**config.mk**
```make
export PLATFORM = ihp-sg13g2
export DESIGN_NAME = tick_countdown_timer
export DESIGN_NICKNAME = d
export VERILOG_FILES = /design/src/rtl/tick_countdown_timer.sv
export SDC_FILE = /design/constraint.sdc
export NUM_CORES = 1
export LEC_CHECK = 0
export ABC_CLOCK_PERIOD_IN_PS = 3000
export BUFFER_PORTS_ARGS = -buffer_cell sg13g2_buf_2
export CAP_MARGIN = 20
export CORE_UTILIZATION = 49
export DETAILED_ROUTE_END_ITERATION = 7
export PLACE_DENSITY = 0.74
export SETUP_SLACK_MARGIN = 0.3
export SLEW_MARGIN = 15
export SYNTH_ARGS = -nofsm -noshare
export SYNTH_HDL_FRONTEND = slang
export SYNTH_SLANG_ARGS = --single-unit
```
**constraint.sdc**
```tcl
create_clock -name clk -period 3 [get_ports clk]
set_input_delay 0.3 -clock clk [delete_from_list [all_inputs] [get_ports clk]]
set_output_delay 0.3 -clock clk [all_outputs]
set_load 0.05 [all_outputs]
```
**src/rtl/tick_countdown_timer.sv**
```systemverilog
// Seconds countdown timer advanced by a single-cycle 1 ms tick.
// Holds the remaining time as whole seconds plus sub-second ticks, and supports
// load, start, pause, resume and clear. Reaching zero gives a one-cycle done
// pulse and a level expired flag.
//
//   state    | meaning
//   ---------+-----------------------------------------------------------
//   ST_IDLE  | stopped, value can be loaded, start needs a non-zero value
//   ST_RUN   | counting down one step per tick
//   ST_PAUSE | value frozen, ticks ignored, start resumes
//   ST_DONE  | reached zero, expired flag high until load or clear
module tick_countdown_timer #(
   parameter int SEC_W         = 8,
   parameter int TICKS_PER_SEC = 1000,
   parameter int MS_W          = 10
) (
   input  logic             clk,
   input  logic             rst,
   input  logic             i_tick,
   input  logic             i_load,
   input  logic [SEC_W-1:0] i_load_sec,
   input  logic             i_start,
   input  logic             i_pause,
   input  logic             i_clear,
   output logic [SEC_W-1:0] o_sec,
   output logic [MS_W-1:0]  o_ms,
   output logic [1:0]       o_state,
   output logic             o_busy,
   output logic             o_expired,
   output logic             o_done
);

   typedef enum logic [1:0] {
      ST_IDLE  = 2'd0,
      ST_RUN   = 2'd1,
      ST_PAUSE = 2'd2,
      ST_DONE  = 2'd3
   } state_e;

   localparam logic [MS_W-1:0] MS_MAX = MS_W'(TICKS_PER_SEC - 1);

   state_e           state_q, state_d;
   logic [SEC_W-1:0] sec_q, sec_d;
   logic [MS_W-1:0]  ms_q, ms_d;
   logic             done_q, done_d;
   logic             nonzero;

   assign nonzero = (sec_q != '0) || (ms_q != '0);

   // State and value registers, cleared asynchronously.
   always_ff @(posedge clk or posedge rst) begin
      if (rst) begin
         state_q <= ST_IDLE;
         sec_q   <= '0;
         ms_q    <= '0;
         done_q  <= 1'b0;
      end else begin
         state_q <= state_d;
         sec_q   <= sec_d;
         ms_q    <= ms_d;
         done_q  <= done_d;
      end
   end

   // Next-state and next-value logic; strobe priority is clear, load, pause, start, tick.
   always_comb begin
      state_d = state_q;
      sec_d   = sec_q;
      ms_d    = ms_q;
      done_d  = 1'b0;
      if (i_clear) begin
         state_d = ST_IDLE;
         sec_d   = '0;
         ms_d    = '0;
      end else begin
         unique case (state_q)
            ST_IDLE: begin
               if (i_load) begin
                  sec_d = i_load_sec;
                  ms_d  = '0;
               end else if (i_pause) begin
                  state_d = ST_IDLE;
               end else if (i_start && nonzero) begin
                  state_d = ST_RUN;
               end
            end
            ST_RUN: begin
               // load and start are ignored here, so they do not mask a pause or a tick
               if (i_pause) begin
                  state_d = ST_PAUSE;
               end else if (i_tick) begin
                  if (ms_q != '0) begin
                     ms_d = ms_q - 1'b1;
                  end else if (sec_q != '0) begin
                     ms_d  = MS_MAX;
                     sec_d = sec_q - 1'b1;
                  end
                  if ((sec_d == '0) && (ms_d == '0)) begin
                     state_d = ST_DONE;
                     done_d  = 1'b1;
                  end
               end
            end
            ST_PAUSE: begin
               if (i_load) begin
                  sec_d = i_load_sec;
                  ms_d  = '0;
               end else if (i_pause) begin
                  state_d = ST_PAUSE;
               end else if (i_start && nonzero) begin
                  state_d = ST_RUN;
               end
            end
            ST_DONE: begin
               if (i_load) begin
                  state_d = ST_IDLE;
                  sec_d   = i_load_sec;
                  ms_d    = '0;
               end
            end
            default: state_d = ST_IDLE;
         endcase
      end
   end

   assign o_sec     = sec_q;
   assign o_ms      = ms_q;
   assign o_state   = state_q;
   assign o_done    = done_q;
   assign o_busy    = (state_q == ST_RUN) || (state_q == ST_PAUSE);
   assign o_expired = (state_q == ST_DONE);

endmodule

```
**ihp-sg13g2_excerpts/config.mk**
```make
# Some lines of ihp-sg13g2/config.mk
# A value set with ?= is a default, which the design's own settings replace.
export DONT_USE_CELLS += \
sg13g2_lgcp_1 \
sg13g2_sighold \
sg13g2_slgcp_1 \
sg13g2_dfrbp_2
export CORE_MARGIN ?= 17.5
export PLACE_DENSITY ?= 0.65
export MIN_ROUTING_LAYER    ?= Metal2
export MAX_ROUTING_LAYER    ?= Metal5
```
**ihp-sg13g2_excerpts/tech.lef**
```lef
# Some lines of ihp-sg13g2/lef/sg13g2_tech.lef
LAYER Metal1
  TYPE ROUTING ;
  DIRECTION HORIZONTAL ;
  PITCH 0.42 ;
  WIDTH 0.16 ;
END Metal1
LAYER Metal2
  TYPE ROUTING ;
  DIRECTION VERTICAL ;
  PITCH 0.48 ;
  WIDTH 0.20 ;
END Metal2
LAYER Metal3
  TYPE ROUTING ;
  DIRECTION HORIZONTAL ;
  PITCH 0.42 ;
  WIDTH 0.20 ;
END Metal3
LAYER Metal4
  TYPE ROUTING ;
  DIRECTION VERTICAL ;
  PITCH 0.48 ;
  WIDTH 0.20 ;
END Metal4
LAYER Metal5
  TYPE ROUTING ;
  DIRECTION HORIZONTAL ;
  PITCH 0.42 ;
  WIDTH 0.20 ;
END Metal5
# Some lines of ihp-sg13g2/lef/sg13g2_stdcell.lef
SITE CoreSite
  CLASS CORE ;
  SIZE 0.48 BY 3.78 ;
END CoreSite
```
**ihp-sg13g2_excerpts/setRC.tcl**
```tcl
# Some lines of ihp-sg13g2/setRC.tcl
# kohm/um and pF/um, for estimates until the routed wires are extracted.
set_layer_rc -layer Metal2 -resistance 2.53519E-03 -capacitance 1.69121E-04
set_layer_rc -layer Metal3 -resistance 1.54329E-03 -capacitance 1.82832E-04
set_layer_rc -layer Metal4 -resistance 6.31424E-04 -capacitance 1.66454E-04
set_layer_rc -layer Metal5 -resistance 6.84051E-04 -capacitance 8.57431E-05
set_wire_rc -signal -resistance 2.07259E-03 -capacitance 1.73072E-04
set_wire_rc -clock -resistance 2.48603E-03 -capacitance 1.44812E-04
```
**ihp-sg13g2_excerpts/cells.lib**
```liberty
/* Parts of the Liberty data used for synthesis and timing (excerpt, values as in the source).
   Cells: for some kinds of gate, the type with the most total area after synthesis (run 1). Some
   cells of the worst setup path after layout (run 1) are included. Delay tables are given for some
   arcs of that path. The other tables are samples, cut to their first index points. Other cells,
   attributes and tables are omitted. */
/* ihp-sg13g2/lib/sg13g2_stdcell_typ_1p20V_25C.lib */
library (sg13g2_stdcell_typ_1p20V_25C) {
  delay_model : table_lookup;
  capacitive_load_unit (1,pf);
  leakage_power_unit : "1pW";
  time_unit : "1ns";
  voltage_unit : "1V";
  input_threshold_pct_fall : 50;
  input_threshold_pct_rise : 50;
  nom_temperature : 25;
  nom_voltage : 1.2;
  output_threshold_pct_fall : 50;
  output_threshold_pct_rise : 50;
  slew_lower_threshold_pct_fall : 20;
  slew_lower_threshold_pct_rise : 20;
  slew_upper_threshold_pct_fall : 80;
  slew_upper_threshold_pct_rise : 80;
  operating_conditions (sg13g2_stdcell_typ_1p20V_25C) {
    process : 1;
    temperature : 25;
    voltage : 1.2;
  }
  lu_table_template (TIMING_DELAY_7x7ds1) {
    variable_1 : input_net_transition;
    variable_2 : total_output_net_capacitance;
  }
  power_lut_template (passive_POWER_7x1ds1) {
    variable_1 : input_transition_time;
  }
  cell (sg13g2_a21oi_1) {
    area : 9.072;
    cell_leakage_power : 114.477;
    pin (Y) {
      direction : "output";
      function : "!((A1*A2)+B1)";
      max_capacitance : 0.3;
    }
    pin (A1) {
      direction : "input";
      capacitance : 0.00301392;
      rise_capacitance : 0.00298592;
      fall_capacitance : 0.00304192;
    }
    pin (A2) {
      direction : "input";
      capacitance : 0.00304949;
      rise_capacitance : 0.00309582;
      fall_capacitance : 0.00300316;
    }
    pin (B1) {
      direction : "input";
      capacitance : 0.00287829;
      rise_capacitance : 0.0029488;
      fall_capacitance : 0.00280779;
    }
  }
  cell (sg13g2_dfrbpq_1) {
    area : 48.9888;
    cell_leakage_power : 510.516;
    pin (Q) {
      direction : "output";
      function : "IQ";
      max_capacitance : 0.3;
    }
    pin (CLK) {
      direction : "input";
      capacitance : 0.00276968;
      rise_capacitance : 0.00296935;
      fall_capacitance : 0.00253673;
      internal_power () {
        rise_power (passive_POWER_7x1ds1) {
          index_1 ("0.0186, 0.0966, 0.174");
          values ( \
            "0.0110468, 0.0106605, 0.0106869" \
          );
        }
      }
    }
    pin (D) {
      direction : "input";
      capacitance : 0.00141962;
      rise_capacitance : 0.00140953;
      fall_capacitance : 0.00142972;
    }
    pin (RESET_B) {
      direction : "input";
      capacitance : 0.00508666;
      rise_capacitance : 0.00509659;
      fall_capacitance : 0.00507838;
    }
    ff (IQ,IQN) {
      clear : "RESET_B'";
      clocked_on : "CLK";
      next_state : "D";
    }
  }
  cell (sg13g2_nand2_1) {
    area : 7.2576;
    cell_leakage_power : 81.2456;
    pin (Y) {
      direction : "output";
      function : "!(A*B)";
      max_capacitance : 0.3;
    }
    pin (A) {
      direction : "input";
      capacitance : 0.00288593;
      rise_capacitance : 0.00292764;
      fall_capacitance : 0.00284422;
    }
    pin (B) {
      direction : "input";
      capacitance : 0.00297812;
      rise_capacitance : 0.00309603;
      fall_capacitance : 0.0028602;
    }
  }
  cell (sg13g2_nand4_1) {
    area : 10.8864;
    pin (Y) {
      direction : "output";
      function : "!(A*B*C*D)";
      max_capacitance : 0.3;
      timing () {
        related_pin : "C";
        timing_sense : negative_unate;
        timing_type : combinational;
        cell_fall (TIMING_DELAY_7x7ds1) {
          index_1 ("0.0186, 0.0966, 0.174, 0.3294, 0.6408, 1.263, 2.5074");
          index_2 ("0.001, 0.0234, 0.039, 0.0648, 0.108, 0.18, 0.3");
          values ( \
            "0.0791897, 0.257114, 0.379621, 0.581898, 0.920276, 1.48483, 2.42468", \
            "0.10484, 0.287102, 0.410026, 0.612881, 0.951772, 1.51633, 2.45636", \
            "0.122763, 0.31317, 0.436788, 0.639716, 0.978718, 1.5433, 2.48382", \
            "0.149237, 0.359991, 0.487556, 0.692292, 1.03187, 1.59691, 2.53813", \
            "0.184844, 0.43981, 0.57861, 0.793643, 1.13878, 1.70466, 2.64554", \
            "0.231357, 0.56474, 0.728882, 0.968928, 1.3381, 1.91894, 2.86522", \
            "0.305536, 0.750595, 0.96008, 1.24848, 1.67121, 2.30329, 3.28792" \
          );
        }
      }
    }
    pin (A) {
      direction : "input";
      capacitance : 0.00287103;
      rise_capacitance : 0.00290247;
      fall_capacitance : 0.00283958;
    }
    pin (B) {
      direction : "input";
      capacitance : 0.00301034;
      rise_capacitance : 0.00310698;
      fall_capacitance : 0.00291369;
    }
    pin (C) {
      direction : "input";
      capacitance : 0.00302907;
      rise_capacitance : 0.00313842;
      fall_capacitance : 0.00291972;
    }
    pin (D) {
      direction : "input";
      capacitance : 0.00299934;
      rise_capacitance : 0.00312127;
      fall_capacitance : 0.00287742;
    }
  }
  cell (sg13g2_nor2_1) {
    area : 7.2576;
    cell_leakage_power : 82.9235;
    pin (Y) {
      direction : "output";
      function : "!(A+B)";
      max_capacitance : 0.3;
    }
    pin (A) {
      direction : "input";
      capacitance : 0.00304068;
      rise_capacitance : 0.00301218;
      fall_capacitance : 0.00306918;
    }
    pin (B) {
      direction : "input";
      capacitance : 0.00291906;
      rise_capacitance : 0.00299277;
      fall_capacitance : 0.00284534;
    }
  }
  cell (sg13g2_nor4_2) {
    area : 21.7728;
    pin (Y) {
      direction : "output";
      function : "!(A+B+C+D)";
      max_capacitance : 0.6;
      timing () {
        related_pin : "A";
        timing_sense : negative_unate;
        timing_type : combinational;
        cell_rise (TIMING_DELAY_7x7ds1) {
          index_1 ("0.0186, 0.0966, 0.174, 0.3294, 0.6408, 1.263, 2.5074");
          index_2 ("0.001, 0.0468, 0.078, 0.1296, 0.216, 0.36, 0.6");
          values ( \
            "0.111204, 0.386114, 0.570494, 0.875226, 1.38517, 2.23498, 3.65122", \
            "0.13666, 0.41212, 0.597162, 0.9026, 1.41326, 2.26325, 3.67965", \
            "0.153314, 0.431654, 0.616906, 0.92241, 1.43355, 2.28362, 3.69974", \
            "0.175937, 0.465974, 0.651832, 0.95763, 1.47227, 2.31937, 3.73643", \
            "0.202236, 0.523651, 0.715443, 1.02435, 1.53574, 2.3867, 3.80406", \
            "0.226634, 0.61119, 0.819002, 1.14323, 1.66535, 2.51877, 3.93516", \
            "0.251214, 0.738489, 0.981652, 1.3404, 1.89618, 2.77534, 4.20275" \
          );
        }
      }
    }
    pin (A) {
      direction : "input";
      capacitance : 0.00575888;
      rise_capacitance : 0.00569235;
      fall_capacitance : 0.0058254;
    }
    pin (B) {
      direction : "input";
      capacitance : 0.00571716;
      rise_capacitance : 0.00569981;
      fall_capacitance : 0.0057345;
    }
    pin (C) {
      direction : "input";
      capacitance : 0.00567206;
      rise_capacitance : 0.00570015;
      fall_capacitance : 0.00564397;
    }
    pin (D) {
      direction : "input";
      capacitance : 0.00553397;
      rise_capacitance : 0.00571868;
      fall_capacitance : 0.00534926;
    }
  }
  cell (sg13g2_o21ai_1) {
    area : 9.072;
    cell_leakage_power : 126.64;
    pin (Y) {
      direction : "output";
      function : "!((A1+A2)*B1)";
      max_capacitance : 0.3;
    }
    pin (A1) {
      direction : "input";
      capacitance : 0.00337155;
      rise_capacitance : 0.00346418;
      fall_capacitance : 0.00327892;
    }
    pin (A2) {
      direction : "input";
      capacitance : 0.0033406;
      rise_capacitance : 0.00352754;
      fall_capacitance : 0.00315366;
    }
    pin (B1) {
      direction : "input";
      capacitance : 0.00320963;
      rise_capacitance : 0.00329962;
      fall_capacitance : 0.00311964;
    }
  }
}
```
After elaboration in Yosys (flattened, before gate mapping)
Index checks and enable logic that the tools add are counted.
{"block": "word_totals", "register_bits": 21, "input_bits": 15, "elab_cells": 67}
{"block": "classes", "addsub": 2, "n_eq_ne": 11, "muxes": 38, "reduce_logical": 12}
{"op": "10-bit two-way mux", "n": 10}
{"op": "8-bit two-way mux", "n": 10}
{"op": "2-bit two-way mux", "n": 10}
{"op": "10-bit one-hot mux with 2 select lines", "n": 1}
{"op": "8-bit one-hot mux with 2 select lines", "n": 1}
{"op": "3-bit != test (second input constant)", "n": 5}
{"op": "10-bit zero test", "n": 1}
{"op": "10-bit nonzero test", "n": 1}
{"op": "10-bit by 1-bit subtractor with 10-bit output (second input constant)", "n": 1}
{"op": "8-bit zero test", "n": 1}
{"op": "4-bit != test (second input constant)", "n": 2}
{"op": "2-bit one-hot mux with 4 select lines", "n": 1}
{"op": "8-bit nonzero test", "n": 1}
{"op": "8-bit by 1-bit subtractor with 8-bit output (second input constant)", "n": 1}
{"op": "1-bit two-way mux", "n": 5}
{"op": "5-bit AND reduction", "n": 1}
{"op": "2-bit == test (second input constant)", "n": 2}
{"op": "3-bit by 1-bit != test with 1-bit output (second input constant)", "n": 1}
{"op": "3-bit AND reduction", "n": 1}
{"op": "3-bit OR reduction", "n": 1}
{"op": "2-bit by 1-bit == test with 1-bit output (second input constant)", "n": 1}
{"op": "1-bit logical AND", "n": 2}
{"op": "2-bit zero test", "n": 1}
{"op": "1-bit logical OR", "n": 2}

Depth between registers and ports, before layout
Gate-level depths: netlist (run 1).
{"block": "logic_depth", "word_depth": 14, "ltp_mapped": 7}

Least setup slack after synthesis (run 1)
Ideal clock, no wire load.
{"block": "synth_path", "path_kind": "register to register", "startpoint": "register ms_q[6], in the netlist o_ms[6]", "endpoint": "register state_q[1], in the netlist o_state[1]", "arrival_time_ns": 1.443, "required_ns": 2.861, "setup_slack_ns": 1.418, "stages_incl_launch_ff": 7, "path_buffers": 0, "period_less_slack_ns": 1.582, "cell_sequence": "dfrbpq_1 -> nor4_2 -> nand4_1 -> and2_1 -> nor4_2 -> nand4_1 -> a221oi_1"}
{"block": "synth_via", "elab_chain_len": 10, "word_cells_on_any_way": 27, "cone_classes": "add/sub (1); eq/ne (1); mux (18); reduce/logical (7)"}
{"element": "start: declaration", "line_no": "44", "text": "logic [MS_W-1:0] ms_q, ms_d;"}
{"element": "start signal: assignment", "line_no": "60", "text": "ms_q <= ms_d;"}
{"element": "10-bit by 1-bit subtractor with 10-bit output, or another cell as far along", "line_no": "93", "text": "ms_d = ms_q - 1'b1;"}
{"element": "10-bit two-way mux / 8-bit two-way mux (equally long branches)", "line_no": "92", "text": "if (ms_q != '0) begin"}
{"element": "10-bit two-way mux / 8-bit two-way mux (equally long branches)", "line_no": "91", "text": "end else if (i_tick) begin"}
{"element": "10-bit two-way mux / 8-bit two-way mux (equally long branches)", "line_no": "89", "text": "if (i_pause) begin"}
{"element": "10-bit two-way mux / 8-bit two-way mux (equally long branches)", "line_no": "76", "text": "unique case (state_q)"}
{"element": "10-bit two-way mux / 8-bit two-way mux (equally long branches)", "line_no": "71", "text": "if (i_clear) begin"}
{"element": "10-bit zero test / 8-bit zero test (equally long branches)", "line_no": "98", "text": "if ((sec_d == '0) && (ms_d == '0)) begin"}
{"element": "1-bit logical AND", "line_no": "98"}
{"element": "4-bit != test (no line)"}
{"element": "5-bit AND reduction (no line)"}
{"element": "end signal: assignment", "line_no": "58", "text": "state_q <= state_d;"}
{"element": "end: declaration", "line_no": "42", "text": "state_e state_q, state_d;"}
Parallel ways exist; a longest one is shown, timed or not. The select of a mux whose other input is x is not followed.
A chain may end at the register's enable or synchronous reset.

Worst setup path in the final report (run 1)
{"block": "layout_path", "startpoint": "register ms_q[7], in the netlist o_ms[7]", "endpoint": "register state_q[1], in the netlist o_state[1]"}
Same word-level chain as after synthesis.

Use of the excerpt's cells after synthesis (run 1)
{"cell_type": "dfrbpq_1", "n": 21, "area_um2": 1028.8}
{"cell_type": "o21ai_1", "n": 22, "area_um2": 199.6}
{"cell_type": "nor2_1", "n": 17, "area_um2": 123.4}
{"cell_type": "nand2_1", "n": 16, "area_um2": 116.1}
{"cell_type": "a21oi_1", "n": 12, "area_um2": 108.9}
{"cell_type": "nor4_2", "n": 3, "area_um2": 65.3}
{"cell_type": "nand4_1", "n": 4, "area_um2": 43.5}
{"cell_type": "other types (21)", "n": 86, "area_um2": 872.5}
{"cell_type": "all cells", "n": 181, "area_um2": 2558.1}

Slew, load and delay along the final worst setup path (run 1)
With extracted wires. A load is pins plus wire; the timer also models wire resistance, so a delay can differ from the table's value at that load.
{"block": "layout_launch", "path_kind": "register to register", "launch_clk_at_ns": 0.1892}
{"cell_type": "dfrbpq_1", "pins": "CLK to Q", "edges": "rise to fall", "wire_delay_in_ns": 0.0000, "input_transition_ns": 0.0424, "fanout": 7, "load_pF": 0.0313, "cell_delay_ns": 0.2380, "t_out_ns": 0.4272}
{"cell_type": "nor4_2", "pins": "B to Y", "edges": "fall to rise", "wire_delay_in_ns": 0.0003, "input_transition_ns": 0.1014, "fanout": 6, "load_pF": 0.0295, "cell_delay_ns": 0.3048, "t_out_ns": 0.7323}
{"cell_type": "nand4_1", "pins": "C to Y", "edges": "rise to fall", "wire_delay_in_ns": 0.0006, "input_transition_ns": 0.2974, "fanout": 6, "load_pF": 0.0233, "cell_delay_ns": 0.3493, "t_out_ns": 1.0821}
{"cell_type": "and2_1", "pins": "B to X", "edges": "fall to fall", "wire_delay_in_ns": 0.0001, "input_transition_ns": 0.2937, "fanout": 2, "load_pF": 0.0116, "cell_delay_ns": 0.1756, "t_out_ns": 1.2578}
{"cell_type": "nor4_2", "pins": "A to Y", "edges": "fall to rise", "wire_delay_in_ns": 0.0001, "input_transition_ns": 0.0513, "fanout": 1, "load_pF": 0.0064, "cell_delay_ns": 0.1540, "t_out_ns": 1.4120}
{"cell_type": "nand4_1", "pins": "A to Y", "edges": "rise to fall", "wire_delay_in_ns": 0.0001, "input_transition_ns": 0.1260, "fanout": 2, "load_pF": 0.0102, "cell_delay_ns": 0.1687, "t_out_ns": 1.5807}
{"cell_type": "a221oi_1", "pins": "A2 to Y", "edges": "fall to rise", "wire_delay_in_ns": 0.0002, "input_transition_ns": 0.1525, "fanout": 1, "load_pF": 0.0026, "cell_delay_ns": 0.1782, "t_out_ns": 1.7591}
{"block": "layout_capture", "arrival_time_ns": 1.7591, "required_ns": 3.0549, "setup_slack_ns": 1.2958}

==> qor.yml, run 1 <==
routing:
  vias_per_cell: 6.55
  num_vias: 1519
  drt_pass1_iterations: 4
  drc: 0
  drt_iter0_drc: 133
  routed_wl_um: 5610
  antenna_left: 0
  wl_per_cell_um: 24.2
placed_design:
  gp_congestion: 0.572
  place_area_mm2: 0.00293
  dp_hpwl_um: 4460
  io_buffer_count: 37
sta:
  finalSetupViolations: 0
  worst_pin_slew_ns: 0.449
  period_needed_ns: 1.70
  setup_tns_ns: 0
  finalClockSkew_ns: 0.00659
  min_period_over_period_pct: 56.8
  drv_fanout: 0
  slew_headroom_pct: 82.1
  rsz0062_at_grt: "false"
  hold_viol_final: 0
  fmax_ghz: 0.587
  timing.final.max_slew_violations: 0
floorplanning:
  n_tap_cell: 0
  rows: 18
  die_h_um: 107
  core-area_mm2: 0.00487
  pin_count: 38
  fp.dieArea_mm2: 0.0115
  initial_utilization_pct: 52.6
  die_w_um: 107
power_and_ir_drop:
  internal_power_uw: 500
  p_leak_nw: 126
  swShare_pct: 22.9
  powerDensity_mw_per_mm2: 215
  p_clk_share_pct: 19.8
  power.total_uw: 649
  seqPwrFrac_pct: 62.0
  worst_ir_drop_vdd_v: 0.00194
  p_switching_uw: 149
  combinationalPowerShare_pct: 18.2
clock_tree:
  insertion_delay_ns: 0.19
  cts_setup_buffers: 0
  clock_path_buffers: 2
  cts_buffers: 5
  cts.sinks: 21
  ctsHoldBuffers: 0
  cts_max_level: 2
  clk_pin_slew_ns: 0.05
  post_cts_resized: 0
  cts_tree: "done"
  root_buffer: "buf_4"
cells_and_area:
  fin_area_mm2: 0.00302
  fin_util_pct: 62.0
  diodes: 0
  nNetsFinal: 246
  areaGrowthSynthToFinish_pct: 17.9
  drive_above_1_share_pct: 20.7
yosys:
  synthSimpleGateAreaFrac_pct: 34.5
  synth_comb_area_leader: "simple AND/OR/NAND/NOR gates"
  synth_area_mm2: 0.00256
  synth_compound_area_share_pct: 17.3
  syn_avg_cell_area_um2: 14.1
  syn_inst: 181
  ys.flop_type: "dfrbpq_1"
  yosys_warnings: 1
  synth-seq-cells: 21
  syn-num-nets: 196
  muxShareOfSynthArea_pct: 2.84
  ys_seq_area_share_pct: 40.2
  synthXorXnorAreaFrac_pct: 1.13
  synth_cell_types: 28
min_path:
  hold_path_class: "input pin to flop"
flow_run:
  max-cap-violations: 0
global_routing:
  grt.overflow.total: 0
  grt_max_degree: 9
  antenna_found_initial: 0
  grt_pass1_vias: 1504
  grt_pass1_wl_um: 9090
  grt_usage_pct: 7.20
worst_setup_path:
  cp_max_fo: 7
  arrival_ns: 1.76
  worstPathRequired_ns: 3.05
  crit_type: "flop to flop"
  start_kind: "flop"
  worstSetupEndpointType: "flop"
run_status:
  status: "finished clean"
==> final cells by class <==
class                      count  area [um2]
clock buffer                   5        72.6
fill                         281        1850
timing repair buffer          48         415
clock inverter                 3        16.3
sequential                    21        1030
multi-input combinational    145        1430
inverter                      10        54.4
==> routing by layer <==
layer   GRT usage [%]  vias to the layer above  wire [um]
Metal1              -                      768          -
Metal5              0                        -          0
Metal4          0.170                        0        341
Metal3           11.2                       63       2540
Metal2           18.4                      688       2730
==> kinds of logic (layout without fill, tap and decap cells) <==
family          Yosys count  count (layout)
buf+inv                  15              66
simple gates             94              94
xor+xnor                  2               2
compound gates           45              45
flops                    21              21
mux                       4               4
==> synthesized netlist by cell type (2+ instances only) <==
cell type | instances | area [um2]
nor4_2 | 3 | 65.3
nor3_2 | 2 | 32.7
nor2_1 | 17 | 123
a221oi_1 | 2 | 29.0
o21ai_1 | 22 | 200
a22oi_1 | 5 | 54.2
and2_1 | 6 | 54.4
nor3_1 | 13 | 118
dfrbpq_1 | 21 | 1030
buf_2 | 2 | 18.1
nand4_1 | 4 | 43.5
a21o_1 | 4 | 50.8
mux2_1 | 4 | 72.6
or2_1 | 3 | 27.2
nor2b_1 | 4 | 36.3
nand2_1 | 16 | 116
a21oi_1 | 12 | 109
nor4_1 | 7 | 76.2
nand2b_1 | 9 | 81.6
inv_1 | 10 | 54.4
buf_1 | 2 | 14.5
xor2_1 | 2 | 29.0
nand3_1 | 6 | 54.4
==> registers in the layout (all words and copies together), names as in the netlist <==
register  cells
o_sec         8
o_state       2
o_done        1
o_ms         10
==> worst max-delay path, cell delays in order (launching register included) <==
cell and delay [ns]:
dfrbpq_1 0.24, nor4_2 0.30, nand4_1 0.35, and2_1 0.18, nor4_2 0.15, nand4_1 0.17
a221oi_1 0.18
==> final timing paths <==
path,startpoint,endpoint,slack [ns],cells after the start
max in group asynchronous,rst,o_ms[6]$_DFFE_PP0P_,2.23,3
min reg2reg,o_ms[5]$_DFFE_PP0P_,o_ms[5]$_DFFE_PP0P_,0.34,2
min in group asynchronous,rst,o_state[1]$_DFFE_PP0P_,0.47,2
max,o_ms[7]$_DFFE_PP0P_,o_state[1]$_DFFE_PP0P_,1.30,6
max reg2reg,o_ms[7]$_DFFE_PP0P_,o_state[1]$_DFFE_PP0P_,1.30,6
min,i_clear,o_state[1]$_DFFE_PP0P_,0.26,2
==> power groups by stage <==
| stage | clock network (mW) | registers, mW | logic (mW) |
|---|---|---|---|
| global route | 0.148 | 0.404 | 0.129 |
| finish | 0.129 | 0.403 | 0.118 |
| floorplan | 0 | 0.424 | 0.0665 |
| global placement | 0 | 0.407 | 0.116 |
| CTS | 0.135 | 0.402 | 0.118 |
| detailed placement | 0 | 0.407 | 0.118 |
==> through the flow <==
stage | hold slack, ns | worst slack, ns | cells
floorplan | 0.361 | 1.42 | 181
global placement | 0.323 | 1.38 | 224
detailed placement | 0.332 | 1.32 | 224
CTS | 0.256 | 1.31 | 232
global route | 0.250 | 1.12 | 232
finish | 0.264 | 1.30 | 232
==> layout by cell type, fill, tap and decap left out, drive strengths merged, types with 9 or more instances in the layout <==
cell type   n
inv        13
buf        53
nand2      16
nor4       10
dfrbpq     21
nor2       17
nor3       15
a21oi      12
nand2b      9
o21ai      22
Note: power is estimated with default switching activity, not from simulation.
==> run 2, diff against run 1 <==
Settings changed: ABC_CLOCK_PERIOD_IN_PS 3000 to 1400, PLACE_DENSITY 0.74 to 0.77.
Clock period 3 ns to 1.4 ns, I/O delays scaled along.
==> qor.yml, run 2 (synthesis results as in run 1) <==
routing:
  wl_per_cell_um: 25.1
  drt_iter0_drc: 184
  vias_per_cell: 6.31
  antenna_left: 0
  wl_metal4_um: 516
  drt_pass1_iterations: 4
  routed_wl_um: 6770
  drc: 0
  metal2_length_um: 3680
  metal3WireLength_um: 2580
  num_vias: 1703
cells_and_area:
  nNetsFinal: 284
  largest_reg_flops: 10
  fin_area_mm2: 0.00350
  layout_common_cells: "45 x buf_2, 37 x buf_1, 22 x o21ai_1"
  areaGrowthSynthToFinish_pct: 36.7
  diodes: 0
  drive_above_1_share_pct: 34.4
  final_common_cell: "buf_2"
sta:
  hold_viol_final: 0
  period_needed_ns: 1.44
  rsz0062_at_grt: "true"
  timing.final.max_slew_violations: 0
  worst_pin_slew_ns: 0.237
  finalSetupViolations: 2
  drv_fanout: 0
  slew_headroom_pct: 90.6
  setup_tns_ns: -0.0685
  finalClockSkew_ns: 0.00366
  fmax_ghz: 0.696
  fin_ws_ns: -0.0377
  min_period_over_period_pct: 103
worst_setup_path:
  worstSetupEndpointType: "flop"
  crit_family: "simple AND/OR/NAND/NOR gates"
  cp_max_fo: 3
  start_kind: "flop"
  crit_type: "flop to flop"
  path_cells: "nor4_2, buf_2, nand4_1, buf_2, nand2_1, and2_1, nand4_1, a221oi_1"
  path_buf_inv: 2
  slowest_stage: "dfrbpq_2"
  arrival_ns: 1.49
  cp_slowest_stage_delay_ns: 0.20
  worstPathRequired_ns: 1.45
clock_tree:
  clk_pin_slew_ns: 0.04
  cts.sinks: 21
  cts_tree: "done"
  ctsHoldBuffers: 0
  root_buffer: "buf_4"
  clock_path_buffers: 2
  cts_max_level: 2
  insertion_delay_ns: 0.19
  cts_buffers: 5
global_routing:
  use_metal3_pct: 10.9
  grt.overflow.total: 0
  grt.metal2_usage_pct: 22.5
  grt_usage_pct: 8.08
  grt_pass1_wl_um: 9940
  use_metal4_pct: 0.426
  grt_max_degree: 9
  grt_pass1_vias: 1573
  antenna_found_initial: 0
  grt_most_used_layer: "Metal2"
power_and_ir_drop:
  p_leak_nw: 110
  powerDensity_mw_per_mm2: 424
  worst_ir_drop_vdd_v: 0.00645
floorplanning:
  n_tap_cell: 0
  pin_count: 38
  die_h_um: 107
  fp.dieArea_mm2: 0.0115
  core-area_mm2: 0.00487
  initial_utilization_pct: 52.6
  die_w_um: 107
  rows: 18
placed_design:
  dp_hpwl_um: 4950
  gp_congestion: 0.494
  io_buffer_count: 37
  place_area_mm2: 0.00318
flow_run:
  max-cap-violations: 0
run_status:
  status: "finished with violations"
  violations: "setup timing"
min_path:
  hold_path_class: "input pin to flop"
[run 2: routing by layer]
layer   vias to the layer above  part of all wire [%]
Metal1                      841                     -
Metal2                      787                    54
Metal3                       75                    38
Metal4                        0                   7.6
Metal5                        -                     0
[run 2: area by class of cell]
type | count | area (um2)
multi-input combinational | 145 | 1520
fill | 233 | 1370
sequential | 21 | 1060
timing repair buffer | 86 | 771
clock buffer | 5 | 72.6
inverter | 10 | 54.4
clock inverter | 3 | 16.3
[run 2: metrics by stage]
stage / hold WS (ns) / instances / worst slack (ns) / utilization (%) / total power, mW
floorplan: 0.201 / 181 / -0.0300 / - / 1.07
global placement: 0.315 / 246 / 0.00503 / 65.2 / 1.15
detailed placement: 0.308 / 246 / -0.0142 / 65.2 / 1.16
CTS: 0.107 / 261 / 0.0297 / 68.6 / 1.45
global route: 0.111 / 270 / -0.141 / 71.8 / 1.55
finish: 0.123 / 270 / -0.0377 / 71.8 / 1.48
[run 2: path summary, 6_finish.rpt]
path / from / to / slack (ns) / cells after the start
max: o_ms[7]$_DFFE_PP0P_ / o_state[1]$_DFFE_PP0P_ / -0.04 / 8
min: i_clear / o_state[0]$_DFFE_PP0P_ / 0.12 / 2
max reg2reg: o_ms[7]$_DFFE_PP0P_ / o_state[1]$_DFFE_PP0P_ / -0.04 / 8
min reg2reg: o_ms[1]$_DFFE_PP0P_ / o_ms[1]$_DFFE_PP0P_ / 0.34 / 2
max in group asynchronous: rst / o_sec[7]$_DFFE_PP0P_ / 0.81 / 3
min in group asynchronous: rst / o_ms[6]$_DFFE_PP0P_ / 0.28 / 2
[run 2: timing repair]
| action | in CTS | in global routing |
|---|---|---|
| gates cloned | 0 | 0 |
| resized for setup | 4 | 20 |
| setup buffers | 7 | 9 |
| pin swaps | 5 | 10 |
| setup endpoints to repair | 20 | 21 |
[run 2: power by group]
group	total, mW	internal [mW]	switching, mW
logic	0.340	0.144	0.195
registers	0.865	0.845	0.0196
clock network	0.278	0.138	0.140
total	1.48	1.13	0.355
==> run 3, diff against run 2 <==
Settings changed: CORE_ASPECT_RATIO set to 1.1, GPL_TIMING_DRIVEN set to 0.
==> qor.yml, run 3 (synthesis results as in run 1) <==
worst_setup_path:
  arrival_ns: 1.59
  r2r_setup_slack_ns: -0.14
  worstSetupEndpointType: "flop"
  cp_common_cell: "nor4_2"
  cp_max_fo: 8
  r2r_cells: 8
  rr_startpoint: "o_ms[0]$_DFFE_PP0P_"
  path_buf_inv: 2
  path_cells: "nor3_2, buf_8, nor2b_2, mux2_1, nor4_2, nand4_1, buf_1, nor4_2"
  slowest_stage: "dfrbpq_2"
  crit_family: "simple AND/OR/NAND/NOR gates"
  worstPathRequired_ns: 1.45
  crit_type: "flop to flop"
  cp_slowest_stage_delay_ns: 0.23
  start_kind: "flop"
  worstReg2RegEnd: "o_done$_DFF_PP0_"
  crit_start: "o_ms[0]$_DFFE_PP0P_"
power_and_ir_drop:
  p_clk_share_pct: 18.4
  p_switching_uw: 366
  p_leak_nw: 107
  powerDensity_mw_per_mm2: 415
  internal_power_mw: 1.14
  power.total_mw: 1.51
  seqPwrFrac_pct: 57.8
  worst_ir_drop_vdd_v: 0.00461
  swShare_pct: 24.3
  combinationalPowerShare_pct: 23.8
global_routing:
  grt_usage_pct: 8.31
  antenna_found_initial: 0
  grt_pass1_vias: 1607
  grt_max_degree: 9
  grt_pass1_wl_um: 10500
  grt.overflow.total: 0
clock_tree:
  cts_tree: "done"
  cts.sinks: 21
  cts_max_level: 2
  cts_buffers: 5
  root_buffer: "buf_4"
  clock_path_buffers: 2
  clk_pin_slew_ns: 0.05
  insertion_delay_ns: 0.19
  ctsHoldBuffers: 0
placed_design:
  post-place-ws_ns: -0.399
  dp_hpwl_um: 4880
  io_buffer_count: 37
  gp_congestion: 0.475
run_status:
  status: "finished with violations"
  violations: "setup timing"
routing:
  routed_wl_um: 7260
  antenna_left: 0
  vias_per_cell: 6.56
  drc: 0
  highest_layer: "Metal4"
  num_vias: 1778
  wl_metal4_um: 592
  metal3WireLength_um: 2890
  metal2_length_um: 3770
  drt_pass1_iterations: 4
  wl_per_cell_um: 26.8
  drt_iter0_drc: 154
flow_run:
  max-cap-violations: 0
floorplanning:
  die_w_um: 104
  rows: 19
  fp.dieArea_mm2: 0.0115
  core-area_mm2: 0.00490
  initial_utilization_pct: 52.3
  die_h_um: 111
  n_tap_cell: 0
  pin_count: 38
sta:
  finalSetupViolations: 5
  fin_ws_ns: -0.144
  drv_fanout: 0
  period_needed_ns: 1.54
  finalClockSkew_ns: 0.00551
  fmax_ghz: 0.648
  rsz0062_at_grt: "true"
  timing.final.max_slew_violations: 0
  min_period_over_period_pct: 110
  slew_headroom_pct: 90.2
  worst_pin_slew_ns: 0.247
  fin_hold_ws_ns: 0.140
  hold_viol_final: 0
min_path:
  holdPathStages: 2
  min_from: "i_pause"
  hold_end: "o_done$_DFF_PP0_"
  hold_path_class: "input pin to flop"
cells_and_area:
  final.fill_count: 218
  largest_reg_flops: 10
  drive_above_1_share_pct: 41.3
  final_common_cell: "buf_2"
  diodes: 0
  areaGrowthSynthToFinish_pct: 42.0
  layout_common_cells: "48 x buf_2, 29 x buf_1, 22 x o21ai_1"
  nNetsFinal: 285
-- run 3: through the flow --
| stage | utilization, % | instances | setup TNS (ns) | area [um2] |
|---|---|---|---|---|
| after floorplan | - | 181 | -0.0300 | 2660 |
| after global placement | 61.3 | 218 | -0.519 | 3000 |
| after detailed placement | 62.9 | 229 | -1.78 | 3080 |
| after CTS | 70.0 | 258 | -0.128 | 3430 |
| after global routing | 74.2 | 271 | -0.918 | 3630 |
| final | 74.2 | 271 | -0.375 | 3630 |
-- run 3: per-layer routing --
metal	vias up	track usage [%]
Metal2	835	23.1
Metal1	843	-
Metal4	0	1.01
Metal5	-	0
Metal3	100	10.9
-- run 3: power by group through the flow --
stage                     clock (mW)  combinational [mW]  sequential, mW
after floorplan                    0               0.152           0.918
final                          0.278               0.359           0.872
after detailed placement           0               0.274           0.882
after global placement             0               0.258           0.884
after CTS                      0.283               0.321           0.871
after global routing           0.306               0.385           0.875
-- run 3: timing repair --
| item | 4_1_cts | 5_1_grt |
|---|---|---|
| pin swaps | 16 | 19 |
| gates cloned | 0 | 0 |
| gates resized for setup | 24 | 18 |
| setup buffers | 21 | 13 |
| setup endpoints to repair | 21 | 21 |
-- run 3: layout make-up --
| class | instances | area [um2] | share of cell area (%) |
|---|---|---|---|
| Multi-Input combinational cell | 145 | 1580 | 43.6 |
| Timing Repair Buffer | 82 | 760 | 20.9 |
| Sequential cell | 21 | 1060 | 29.2 |
| Clock buffer | 5 | 72.6 | 2.00 |
| Clock inverter | 3 | 16.3 | 0.450 |
| Inverter | 10 | 54.4 | 1.50 |
| Buffer | 5 | 85.3 | 2.35 |
-- run 3: worst max path at each step --
stage	cells past startpoint	end
5_1_grt	10	o_done$_DFF_PP0_
2_1_floorplan	6	o_state[1]$_DFFE_PP0P_
4_1_cts	7	o_state[1]$_DFFE_PP0P_
3_5_place_dp	7	o_state[1]$_DFFE_PP0P_
6_report	8	o_done$_DFF_PP0_
3_3_place_gp	6	o_state[1]$_DFFE_PP0P_
